--- config.mk ---
export PLATFORM = ihp-sg13g2
export DESIGN_NAME = spi_flash_arbiter
export DESIGN_NICKNAME = d
export VERILOG_FILES = /design/src/rtl/spi_flash_pkg.sv /design/src/rtl/sync_2ff.sv /design/src/rtl/spi_flash_arbiter.sv
export SDC_FILE = /design/constraint.sdc
export NUM_CORES = 1
export LEC_CHECK = 0
export BUFFER_PORTS_ARGS = -buffer_cell sg13g2_buf_2
export CAP_MARGIN = 10
export CORE_AREA = 22 22 85 88
export CTS_BUF_LIST = sg13g2_buf_2
export DETAILED_ROUTE_END_ITERATION = 8
export DIE_AREA = 0 0 107 110
export PLACE_DENSITY = 0.46
export RECOVER_POWER = 100
export REMOVE_ABC_BUFFERS = 1
export SKIP_CTS_REPAIR_TIMING = 1
export SYNTH_ARGS = -nofsm -noshare
export SYNTH_HDL_FRONTEND = slang
export SYNTH_SLANG_ARGS = --single-unit
--- constraint.sdc ---
create_clock -name clk -period 1.7 [get_ports clk]
set_input_delay 0.34 -clock clk [delete_from_list [all_inputs] [get_ports clk]]
set_output_delay 0.34 -clock clk [all_outputs]
set_load 0.005 [all_outputs]
--- src/rtl/spi_flash_pkg.sv ---
// Shared types and constants for the SPI flash ownership arbiter.
package spi_flash_pkg;

  typedef enum logic [1:0] {
    CPU_OWN  = 2'd0,
    TO_PROG  = 2'd1,
    PROG_OWN = 2'd2,
    TO_CPU   = 2'd3
  } arb_state_e;

  localparam int GUARD_W = 8;

  localparam logic IDLE_CS   = 1'b1;
  localparam logic IDLE_CLK  = 1'b0;
  localparam logic IDLE_MOSI = 1'b0;

  // Guard counter starts at cycles-1 so that exactly 'cycles' idle clocks elapse.
  function automatic logic [GUARD_W-1:0] guard_load(input int unsigned cycles);
    return GUARD_W'(cycles - 1);
  endfunction

endpackage

--- src/rtl/sync_2ff.sv ---
// Two-flop synchronizer for a single asynchronous level; reset value is a parameter.
module sync_2ff #(
  parameter logic RESET_VAL = 1'b1
) (
  input  logic clk_i,
  input  logic rst_i,
  input  logic d_i,
  output logic q_o
);

  logic meta_q;
  logic sync_q;

  always_ff @(posedge clk_i or posedge rst_i) begin
    if (rst_i) begin
      meta_q <= RESET_VAL;
      sync_q <= RESET_VAL;
    end else begin
      meta_q <= d_i;
      sync_q <= meta_q;
    end
  end

  assign q_o = sync_q;

endmodule

--- src/rtl/spi_flash_arbiter.sv ---
// Guarded ownership arbiter between the 6809 ROM path and the FT2232 programmer.
// Optional CPU-starvation flag built only when SPI_ARB_STARVE_EN is defined.
//
// state    | meaning
// CPU_OWN  | flash pins mirror the CPU controller
// TO_PROG  | idle-bus guard before handing to the programmer
// PROG_OWN | flash pins mirror the FT2232 writer
// TO_CPU   | idle-bus guard before handing back to the CPU
module spi_flash_arbiter
  import spi_flash_pkg::*;
#(
  parameter int unsigned GUARD_CYCLES  = 4,
  parameter logic [15:0] STARVE_CYCLES = 16'd3300
) (
  input  logic clk,
  input  logic reset,
  input  logic i_FT_CS,
  input  logic i_cpu_req,
  input  logic i_cpu_clk,
  input  logic i_cpu_mosi,
  input  logic i_cpu_cs,
  input  logic i_prog_clk,
  input  logic i_prog_mosi,
  input  logic i_prog_cs,
  output logic o_SPI_CLK,
  output logic o_SPI_MOSI,
  output logic o_SPI_CS,
  output logic o_cpu_grant,
  output logic o_prog_grant,
  output logic o_cpu_hold,
  output logic o_starve_err
);

  localparam logic [GUARD_W-1:0] GUARD_LOAD = guard_load(GUARD_CYCLES);

  arb_state_e         state_q, state_d;
  logic [GUARD_W-1:0] guard_q, guard_d;
  logic               ft_cs_sync;
  logic               prog_req;

  sync_2ff #(.RESET_VAL(1'b1)) u_ft_cs_sync (
    .clk_i (clk),
    .rst_i (reset),
    .d_i   (i_FT_CS),
    .q_o   (ft_cs_sync)
  );

  assign prog_req = ~ft_cs_sync;

  always_ff @(posedge clk or posedge reset) begin
    if (reset) begin
      state_q <= TO_CPU;
      guard_q <= GUARD_LOAD;
    end else begin
      state_q <= state_d;
      guard_q <= guard_d;
    end
  end

  always_comb begin
    state_d = state_q;
    guard_d = (guard_q != '0) ? guard_q - GUARD_W'(1) : guard_q;
    unique case (state_q)
      CPU_OWN: begin
        // i_cpu_cs is sampled here, so a frame that starts this cycle wins.
        if (prog_req && i_cpu_cs) begin
          state_d = TO_PROG;
          guard_d = GUARD_LOAD;
        end
      end
      TO_PROG: begin
        if (!prog_req) begin
          state_d = TO_CPU;
          guard_d = GUARD_LOAD;
        end else if (guard_q == '0) begin
          state_d = PROG_OWN;
        end
      end
      PROG_OWN: begin
        if (!prog_req) begin
          state_d = TO_CPU;
          guard_d = GUARD_LOAD;
        end
      end
      TO_CPU: begin
        if (guard_q == '0) begin
          state_d = CPU_OWN;
        end
      end
      default: begin
        state_d = TO_CPU;
        guard_d = GUARD_LOAD;
      end
    endcase
  end

  always_comb begin
    o_SPI_CS   = IDLE_CS;
    o_SPI_CLK  = IDLE_CLK;
    o_SPI_MOSI = IDLE_MOSI;
    if (state_q == CPU_OWN) begin
      o_SPI_CS   = i_cpu_cs;
      o_SPI_CLK  = i_cpu_clk;
      o_SPI_MOSI = i_cpu_mosi;
    end else if (state_q == PROG_OWN) begin
      o_SPI_CS   = i_prog_cs;
      o_SPI_CLK  = i_prog_clk;
      o_SPI_MOSI = i_prog_mosi;
    end
  end

  assign o_cpu_grant  = (state_q == CPU_OWN);
  assign o_prog_grant = (state_q == PROG_OWN);
  assign o_cpu_hold   = i_cpu_req & ~o_cpu_grant;

`ifdef SPI_ARB_STARVE_EN
  logic [15:0] starve_cnt_q, starve_cnt_d;
  logic        starve_err_q, starve_err_d;

  always_ff @(posedge clk or posedge reset) begin
    if (reset) begin
      starve_cnt_q <= '0;
      starve_err_q <= 1'b0;
    end else begin
      starve_cnt_q <= starve_cnt_d;
      starve_err_q <= starve_err_d;
    end
  end

  always_comb begin
    starve_cnt_d = '0;
    starve_err_d = starve_err_q;
    if (o_cpu_hold) begin
      starve_cnt_d = (starve_cnt_q != 16'hFFFF) ? starve_cnt_q + 16'd1 : starve_cnt_q;
      if (starve_cnt_d == STARVE_CYCLES) begin
        starve_err_d = 1'b1;
      end
    end
  end

  assign o_starve_err = starve_err_q;
`else
  // Keeps the limit parameter referenced in builds without the counter.
  assign o_starve_err = 1'b0 & (|STARVE_CYCLES);
`endif

endmodule

# == Word level (Yosys, flattened, before mapping) ==
# Cells that the tools add are included.
# W data, S select, Z words.
# word_totals
reg_bits,12
output_inout_bits,7
inputBits,10
# classes
n_reduce_logical,6
bitwise,3
eq_ne,7
n_addsub,1
n_mux,16
# op_table
operator,n
$mux W8,3
$pmux W8 S2,1
$mux W2,5
$logic_not A8 Y1,1
$pmux W2 S4,1
$reduce_bool A8 Y1,1
$sub A8 B1 Y8 const B,1
$mux W1,6
$eq A2 B2 Y1 const B,2
$ne A2 B1 Y1 const B,2
$reduce_and A4 Y1,1
$ne A3 B2 Y1 const B,1
$eq A2 B1 Y1 const B,1
$logic_not A2 Y1,1
$ne A2 B2 Y1 const B,1
$not A1 Y1,2
$reduce_or A2 Y1,1
$and A1 B1 Y1,1
$logic_and A1 B1 Y1,1

# == Longest topological paths before layout ==
# Gate-level depths: netlist of run 1.
# logic_depth
ltp_word,4
ltp_mapped,5

# == Hierarchy ==
# Synthesis of run 1 repeated with hierarchy kept, for this count alone.
# unflattened
cells_unflattened,72
area_unflattened_um2,1172.1
# modules_own_cells
module,seq_area_each_um2,n_inst,cells_per_inst,area_each_um2
spi_flash_arbiter,489.9,1,67,1052.4
sync_2ff,98.0,1,5,119.8

# == Worst setup path after synthesis of run 1 ==
# OpenSTA, ideal clock, no wires.
# synth_timing
path_kind,flip-flop to flip-flop
startpoint,reg guard_q[5]
endpoint,reg state_q[1]
required_ns,1.581
path_slack_ns,0.753
stages_incl_launch_ff,5
setup_ns,0.119
path_buffers,0
arrival_time_ns,0.828
cell_sequence,dfrbpq_1 -> nor3_2 -> nand4_1 -> a21o_1 -> a21o_1
# synth_between
elab_chain_cells,3
word_cells_on_any_way,4
cone_classes,2 x eq/ne; 2 x reduce/logical
# synth_rtl
element,line,source
from (decl),spi_flash_arbiter.sv:37,"logic [GUARD_W-1:0] guard_q, guard_d;"
from (signal assigned),spi_flash_arbiter.sv:56,guard_q <= guard_d;
$logic_not A8 Y1 *,"spi_flash_arbiter.sv:75, spi_flash_arbiter.sv:86",
$ne A3 B2 Y1 (no source line) or $ne A2 B2 Y1 (tied branches),n/a,
$reduce_and A4 Y1 (no source line) *,n/a,
to (signal assigned),spi_flash_arbiter.sv:55,state_q <= state_d;
to (decl),spi_flash_arbiter.sv:36,"arb_state_e state_q, state_d;"
# Mark *: on every way between the ends. The rest lies on a longest branch, timed or not.
# A chain may end at the register's enable or synchronous reset.

# == Worst setup path after layout of run 1 ==
# layout_timing
startpoint,reg state_q[1]
endpoint,out o_SPI_CLK
# layout_between
elab_chain_cells,3
word_cells_on_any_way,4
cone_classes,1 x eq/ne; 2 x mux; 1 x reduce/logical
# layout_rtl
element,line,source
$eq A2 B2 Y1,spi_flash_arbiter.sv:105,end else if (state_q == PROG_OWN) begin
$mux W1,spi_flash_arbiter.sv:105,
$mux W1 *,spi_flash_arbiter.sv:101,if (state_q == CPU_OWN) begin
to (decl),spi_flash_arbiter.sv:25,"output logic o_SPI_CLK,"
# Marks and branches as above.

==> metrics.txt, run 1 <==
Avg Cell Area, Syn 16.5 sq um; Starting Density 0.286; TritonRoute pass-1 iters 4; width of the die 107 um; starting DRC count in detailed routing 19; RSZ-0062 raised after global routing no; Area after DPL 1290 sq um; Slowest cell on crit path dfrbpq_1; max-fanout violation count 0; Core Area 4040 sq um; final setup fails 0; # clock sinks 12; wire per inst 20.9 um; Clock Latency Late Sink 170 ps; Detailed Route WL 1840 um; skew final 3.56 ps; f_max 817 MHz; Max-Slew Margin vs Limit 0.900; PortBufs 15; Tap Count 0; DP Cell Count 85; Warnings, synthesis 1; CTS tree done; initial antenna violation count 0; R2R Path Start guard_q[5]; crit path DAT 880 ps; I/O pin count 17; critical path peak fanout 8; fin area 1300 sq um; CP Launch Type flip-flop; Clock Pin Slew Worst Setup and Hold Paths 60 ps; CP required 1360 ps; area share of the largest cell type after synthesis 0.509; H-tree levels 1; Tot GR Track Use 0.0224; hold wc startpoint u_ft_cs_sync.meta_q; Fin Setup TNS 0 ps; Comb power frac 0.294; outcome complete, no violations; DRC 0; MaxCap Viol Count 0; number of cell rows 17; Leakage 175 nW; share of layout cells above drive strength 1 0.148; first-pass GRT wire length 2800 um; Worst Setup SP state_q[1]; cell taking the most area after synthesis dfrbpq_1; Mapped Cells 70; die footprint 11800 sq um; Root Buffer buf_2; nature of the critical path endpoint output pin; Worst VDD drop 0.00167 V; Area growth syn-to-layout 12.6%; post-synth cell types 22; Period minus WS final 1220 ps; Register-to-Register Path Depth 4; Clk pwr share 0.114; synth top area cells dfrbpq_1, mux2_1, a21oi_1; largest net degree at the start of global routing 9; sw power 198 uW; CP delay by family, top buffers and inverters; Fin. Hold Viols 0; vias per std cell 5.72; final period utilization 0.720; final antenna-violating net count 0; share of the yosys chip area belonging to registers 0.509; Design Power 797 uW; Num CTS Buffers 3; Final Util 0.322; Die H 110 um; max-slew violation count 0; CP most frequent cell buf_1; # diodes 0; WHS 202 ps; r2r setup slk 540 ps; GP Congestion 0.481; Hold Path Depth 0; Seq pwr share 0.593; hpwl dp 1510 um; Levels on crit path 4; setup ws final 476 ps; critical setup path kind flip-flop to output pin; sw frac 0.249; PD cells 614 nW/um^2; clk buf depth 2; Worst Tran Pin Value 251 ps; vias 503; Post-Place Setup Slack 651 ps; Hold Path Class flip-flop to flip-flop; mapped cell area 1150 sq um; max incr delay on CP 200 ps; Critical path buffers and inverters 2; vias in the first global route 502; global route overflow 0; P_int 599 uW; crit-path cells buf_1 -> mux2_1 -> and2_1 -> buf_1; Non-Filler Instances 88; fin nets 100; #FFs+latches synth 12
worst register-to-register path: cells and delay by family, from the launching register on:
kind               cells  stage delay (ps)
and+or+nand+nor        2              540
AOI/OAI and AO/OA      2              290
DFF                    1              230
layout by cell type (no fill, tap or decap), types with 2 or more instances in the layout:
cell / instances
o21ai_1: 3
and2_1: 4
a21o_1: 2
nor3_1: 5
buf_2: 12
nor4_1: 2
buf_1: 10
mux2_1: 4
a21oi_1: 7
dfrbpq_1: 12
nand3_1: 2
inv_1: 5
nor2_1: 5
nand2_1: 2
nor2b_1: 6
flip-flops by register name, summed over array words and instances (netlist names):
signal	count
u_ft_cs_sync.q_o	1
guard_q	8
u_ft_cs_sync.meta_q	1
state_q	2
worst paths after layout:
check                                   end
min in group asynchronous        guard_q[6]
max                               o_SPI_CLK
max reg2reg                      state_q[1]
min reg2reg                u_ft_cs_sync.q_o
min                        u_ft_cs_sync.q_o
max in group asynchronous        guard_q[1]
final cells by class:
cell class | count | area (sq um)
Timing Repair Buffer | 19 | 154
Inverter | 5 | 27.2
Sequential cell | 12 | 588
Multi-Input combinational cell | 48 | 495
Clock buffer | 3 | 27.2
Tie cell | 1 | 7.26
Fill cell | 272 | 2740
power by group through the flow:
| stage | combinational [mW] | clock (mW) | sequential, mW |
|---|---|---|---|
| floorplan | 0.148 | 0 | 0.489 |
| global placement | 0.252 | 0 | 0.482 |
| detailed placement | 0.249 | 0 | 0.481 |
| CTS | 0.250 | 0.0927 | 0.474 |
| global route | 0.262 | 0.104 | 0.477 |
| finish | 0.234 | 0.0905 | 0.473 |
cell families after synthesis:
family          share of synthesized area
simple gates                        0.242
compound gates                      0.101
flops                               0.509
buf+inv                            0.0487
mux                                0.0802
xor+xnor                           0.0126
other cells                       0.00629
metal layers:
| layer | global-route usage | up-vias | routed length, um |
|---|---|---|---|
| Metal1 | - | 281 | - |
| Metal2 | 0.0568 | 220 | 904 |
| Metal3 | 0.0350 | 2 | 930 |
| Metal4 | 0 | 0 | 8 |
| Metal5 | 0 | - | 0 |
synthesized netlist by cell type:
master and count:
a21o_1 2, a21oi_1 7, and2_1 4, buf_1 4, dfrbpq_1 12, inv_1 5
mux2_1 4, mux2_2 1, nand2_1 2, nand2b_1 1, nand3_1 2, nand3b_1 1
nand4_1 1, nor2_1 5, nor2b_1 6, nor3_1 4, nor3_2 1, nor4_1 2
o21ai_1 3, or3_1 1, tielo 1, xnor2_1 1
Power figures use the tool's default switching activity.
==> run 2, diff against run 1 <==
Clock period 1.7 ns to 1.18 ns, I/O delays scaled along.
==> run 2 against run 1 <==
Effect of this change: core utilization increased by 0.18 points; power increased by 46%; routed wire length increased by 4.8%; global-route usage increased by 0.38 points; die area unchanged; first-iteration DRC count decreased by 5.3%; via count increased by 0.80%; combinational power increased by 40%; critical endpoint is now state_q[1]; largest power group unchanged.
==> metrics.txt, run 2 (synthesis gave the netlist of run 1 again) <==
max reg flops 8; Detailed Route WL 1930 um; vias 507; max-fanout violation count 0; Hold Path Class input port to flip-flop; CTS tree done; CP Launch Type flip-flop; skew final 3.43 ps; Worst Tran Pin Value 263 ps; H-tree levels 1; Clock Pin Slew Worst Setup and Hold Paths 70 ps; Worst VDD drop 0.00751 V; final setup fails 0; Num CTS Buffers 3; commonest cells after routing, fill and taps aside buf_2, dfrbpq_1, buf_1; clk buf depth 2; Tap Count 0; Core Area 4040 sq um; Non-Filler Instances 89; Clock Latency Late Sink 170 ps; # clock sinks 12; MaxCap Viol Count 0; Tot GR Track Use 0.0261; TritonRoute pass-1 iters 4; Fin. Hold Viols 0; crit path DAT 1150 ps; Final Util 0.323; Root Buffer buf_2; Period minus WS final 1080 ps; WHS 156 ps; global route overflow 0; max-slew violation count 0; Fillers 280; initial antenna violation count 0; GP Congestion 0.492; Leakage 174 nW; Die H 110 um; Max-Slew Margin vs Limit 0.895; final antenna-violating net count 0; critical setup path kind flip-flop to flip-flop; PD cells 888 nW/um^2; DP Cell Count 86; Fin Setup TNS 0 ps; Design Power 1.16 mW; die footprint 11800 sq um; final period utilization 0.913; Largest regs guard_q: 8 flops, state_q: 2 flops; share of layout cells above drive strength 1 0.146; critical path peak fanout 6; number of cell rows 17; DRC 0; wire per inst 21.7 um; hpwl dp 1530 um; CP required 1250 ps; nature of the critical path endpoint flip-flop; RSZ-0062 raised after global routing no; Area growth syn-to-layout 13.2%; Largest Register guard_q; vias in the first global route 539; PortBufs 15; largest net degree at the start of global routing 9; starting DRC count in detailed routing 18; Starting Density 0.286; f_max 928 MHz; first-pass GRT wire length 3210 um; outcome complete, no violations; width of the die 107 um; I/O pin count 17; # diodes 0; vias per std cell 5.70; fin nets 101
run 2: changes by cell type in the layout (fill, tap and decap cells not counted), sizes merged:
cell	before	now
buf	22	23
run 2: layer usage:
metal   up-vias  global-route usage  routed length, um
Metal2      224              0.0609                909
Metal4        0                   0                  5
Metal1      281                   -                  -
Metal5        -                   0                  0
Metal3        2              0.0452               1020
run 2: area by class of cell:
type,count,area [sq um],area share
clock buffer,3,27.2,0.0208
inverter,5,27.2,0.0208
multi-input combinational,48,495,0.379
sequential,12,588,0.450
tie,1,7.26,0.00556
timing repair buffer,20,161,0.124
run 2: critical path, cell delays in order (launching register included):
cell	delay [ps]
dfrbpq_1	230
nor3_1	250
nand4_1	220
a21o_1	160
a21o_1	110
run 2: worst paths after layout:
kind | from | endpoint | slack, ps | depth (start not counted)
min | i_FT_CS | u_ft_cs_sync.meta_q | 160 | 2
min reg2reg | u_ft_cs_sync.meta_q | u_ft_cs_sync.q_o | 210 | 0
min in group asynchronous | reset | state_q[0] | 400 | 2
max reg2reg | guard_q[5] | state_q[1] | 100 | 4
max | guard_q[5] | state_q[1] | 100 | 4
max in group asynchronous | reset | guard_q[3] | 520 | 3
run 2: where the power goes:
group | internal (mW) | total, mW | switching [mW]
Sequential | 0.640 | 0.697 | 0.0561
Combinational | 0.175 | 0.328 | 0.153
Clock | 0.0510 | 0.136 | 0.0846
run 2: metrics by stage:
step	area, sq um	worst slack [ps]
2_1_floorplan	1120	233
3_3_place_gp	1300	131
3_5_place_dp	1300	162
4_1_cts	1330	136
5_1_grt	1310	36.9
6_report	1310	102
==> run 3, diff against run 2 <==
==> constraint.sdc (replaced) <==
create_clock -name clk -period 1.18 [get_ports clk]
set_input_delay 0.295 -clock clk [delete_from_list [all_inputs] [get_ports clk]]
set_output_delay 0.295 -clock clk [all_outputs]
set_load 0.005 [all_outputs]
==> run 3 against run 2 <==
Effect of this change: final cell count unchanged; clock power is 7% lower; critical path depth stayed put; clock skew up 2.2 ps; clock-buffer cell count unchanged; core utilization is 0.27 points higher; critical endpoint is now o_cpu_hold.
==> metrics.txt, run 3 (synthesis gave the netlist of run 1 again) <==
largest net degree at the start of global routing 9; crit path DAT 760 ps; Metal3 WL post-DR 974 um; Largest regs guard_q: 8 flops, state_q: 2 flops; initial antenna violation count 0; wire length on Metal4 0 um; PortBufs 15; Leakage 172 nW; vias in the first global route 534; crit-path cells buf_1 -> and2_1 -> nor2b_1 -> buf_1; Root Buffer buf_2; clk buf depth 2; f_max 944 MHz; R2R Path Start guard_q[0]; commonest non-fill, non-tap cell in the layout buf_2; worst reg2reg endpoint guard_q[5]; final antenna-violating net count 0; hold wc startpoint u_ft_cs_sync.meta_q; Starting Density 0.286; Hold Path Class flip-flop to flip-flop; max incr delay on CP 250 ps; vias per std cell 5.49; Hold Path Depth 0; vias 489; DRC 0; Max-Slew Margin vs Limit 0.916; die footprint 11800 sq um; starting DRC count in detailed routing 14; share of layout cells above drive strength 1 0.180; Register-to-Register Path Depth 4; fin nets 101; Slowest cell on crit path dfrbpq_1; Clock Latency Late Sink 160 ps; DP Cell Count 86; Die H 110 um; Clock Pin Slew Worst Setup and Hold Paths 70 ps; Core Area 4040 sq um; CTS tree done; Final Util 0.326; wire per inst 22.2 um; CP most frequent cell buf_1; width of the die 107 um; GP Congestion 0.479; Tap Count 0; H-tree levels 1; Routed Metal2 length 998 um; MaxCap Viol Count 0; CP required 880 ps; Worst Hold End u_ft_cs_sync.q_o; hpwl dp 1620 um; final period utilization 0.898; Tot GR Track Use 0.0251; Detailed Route WL 1970 um; nature of the critical path endpoint output pin; # clock sinks 12; max reg flops 8; r2r setup slk 140 ps; TritonRoute pass-1 iters 2; max-slew violation count 0; # diodes 0; Num CTS Buffers 3; critical setup path kind flip-flop to output pin; Area growth syn-to-layout 14.2%; critical path peak fanout 7; Largest Register guard_q; PD cells 879 nW/um^2; Fin Setup TNS 0 ps; Non-Filler Instances 89; skew final 5.65 ps; first-pass GRT wire length 3200 um; number of cell rows 17; global route overflow 0; Fin. Hold Viols 0; Period minus WS final 1060 ps; commonest cells after routing, fill and taps aside buf_2, dfrbpq_1, buf_1; RSZ-0062 raised after global routing no; max-fanout violation count 0; final setup fails 0; Worst Tran Pin Value 211 ps; WHS 194 ps; I/O pin count 17; outcome complete, no violations; CP Launch Type flip-flop; Worst VDD drop 0.00610 V
-- run 3: area by class of cell --
type	count	area [sq um]
Multi-Input combinational cell	48	503
Clock buffer	3	27.2
Sequential cell	12	590
Tie cell	1	7.26
Inverter	5	27.2
Fill cell	285	2720
Timing Repair Buffer	20	163
-- run 3: routing by layer --
metal   GRT usage  up-vias  share of wire
Metal5          0        -              0
Metal4          0        0              0
Metal3     0.0417        0           0.49
Metal2     0.0605      206           0.51
Metal1          -      283              -
-- run 3: worst max-delay path, delay by kind of cell (launching register included) --
kind	cells	cell delay, ps
AND/OR/NAND/NOR	2	140
flip-flops	1	250
buffers and inverters	2	200
-- run 3: worst max path at each step --
| stage | from | end | slack, ps |
|---|---|---|---|
| 6_report | state_q[0] | o_cpu_hold | 120 |
| 3_3_place_gp | guard_q[0] | guard_q[5] | 160 |
| 2_1_floorplan | guard_q[5] | state_q[1] | 230 |
| 4_1_cts | state_q[1] | o_SPI_MOSI | 60 |
| 5_1_grt | state_q[0] | o_cpu_hold | 30 |
| 3_5_place_dp | guard_q[0] | guard_q[5] | 150 |
-- run 3: where the power goes --
group          internal [mW]  switching, mW  total [mW]
Combinational          0.178          0.154       0.332
Clock                 0.0508         0.0763       0.127
Sequential             0.643         0.0558       0.699
Total                  0.872          0.286        1.16
-- run 3: per-stage QoR --
stage	instance area, sq um	power, mW	setup slack [ps]
finish	1320	1.16	120
global route	1320	1.23	28.5
CTS	1330	1.19	62.8
detailed placement	1300	1.06	150
global placement	1300	1.06	164
floorplan	1120	0.917	233
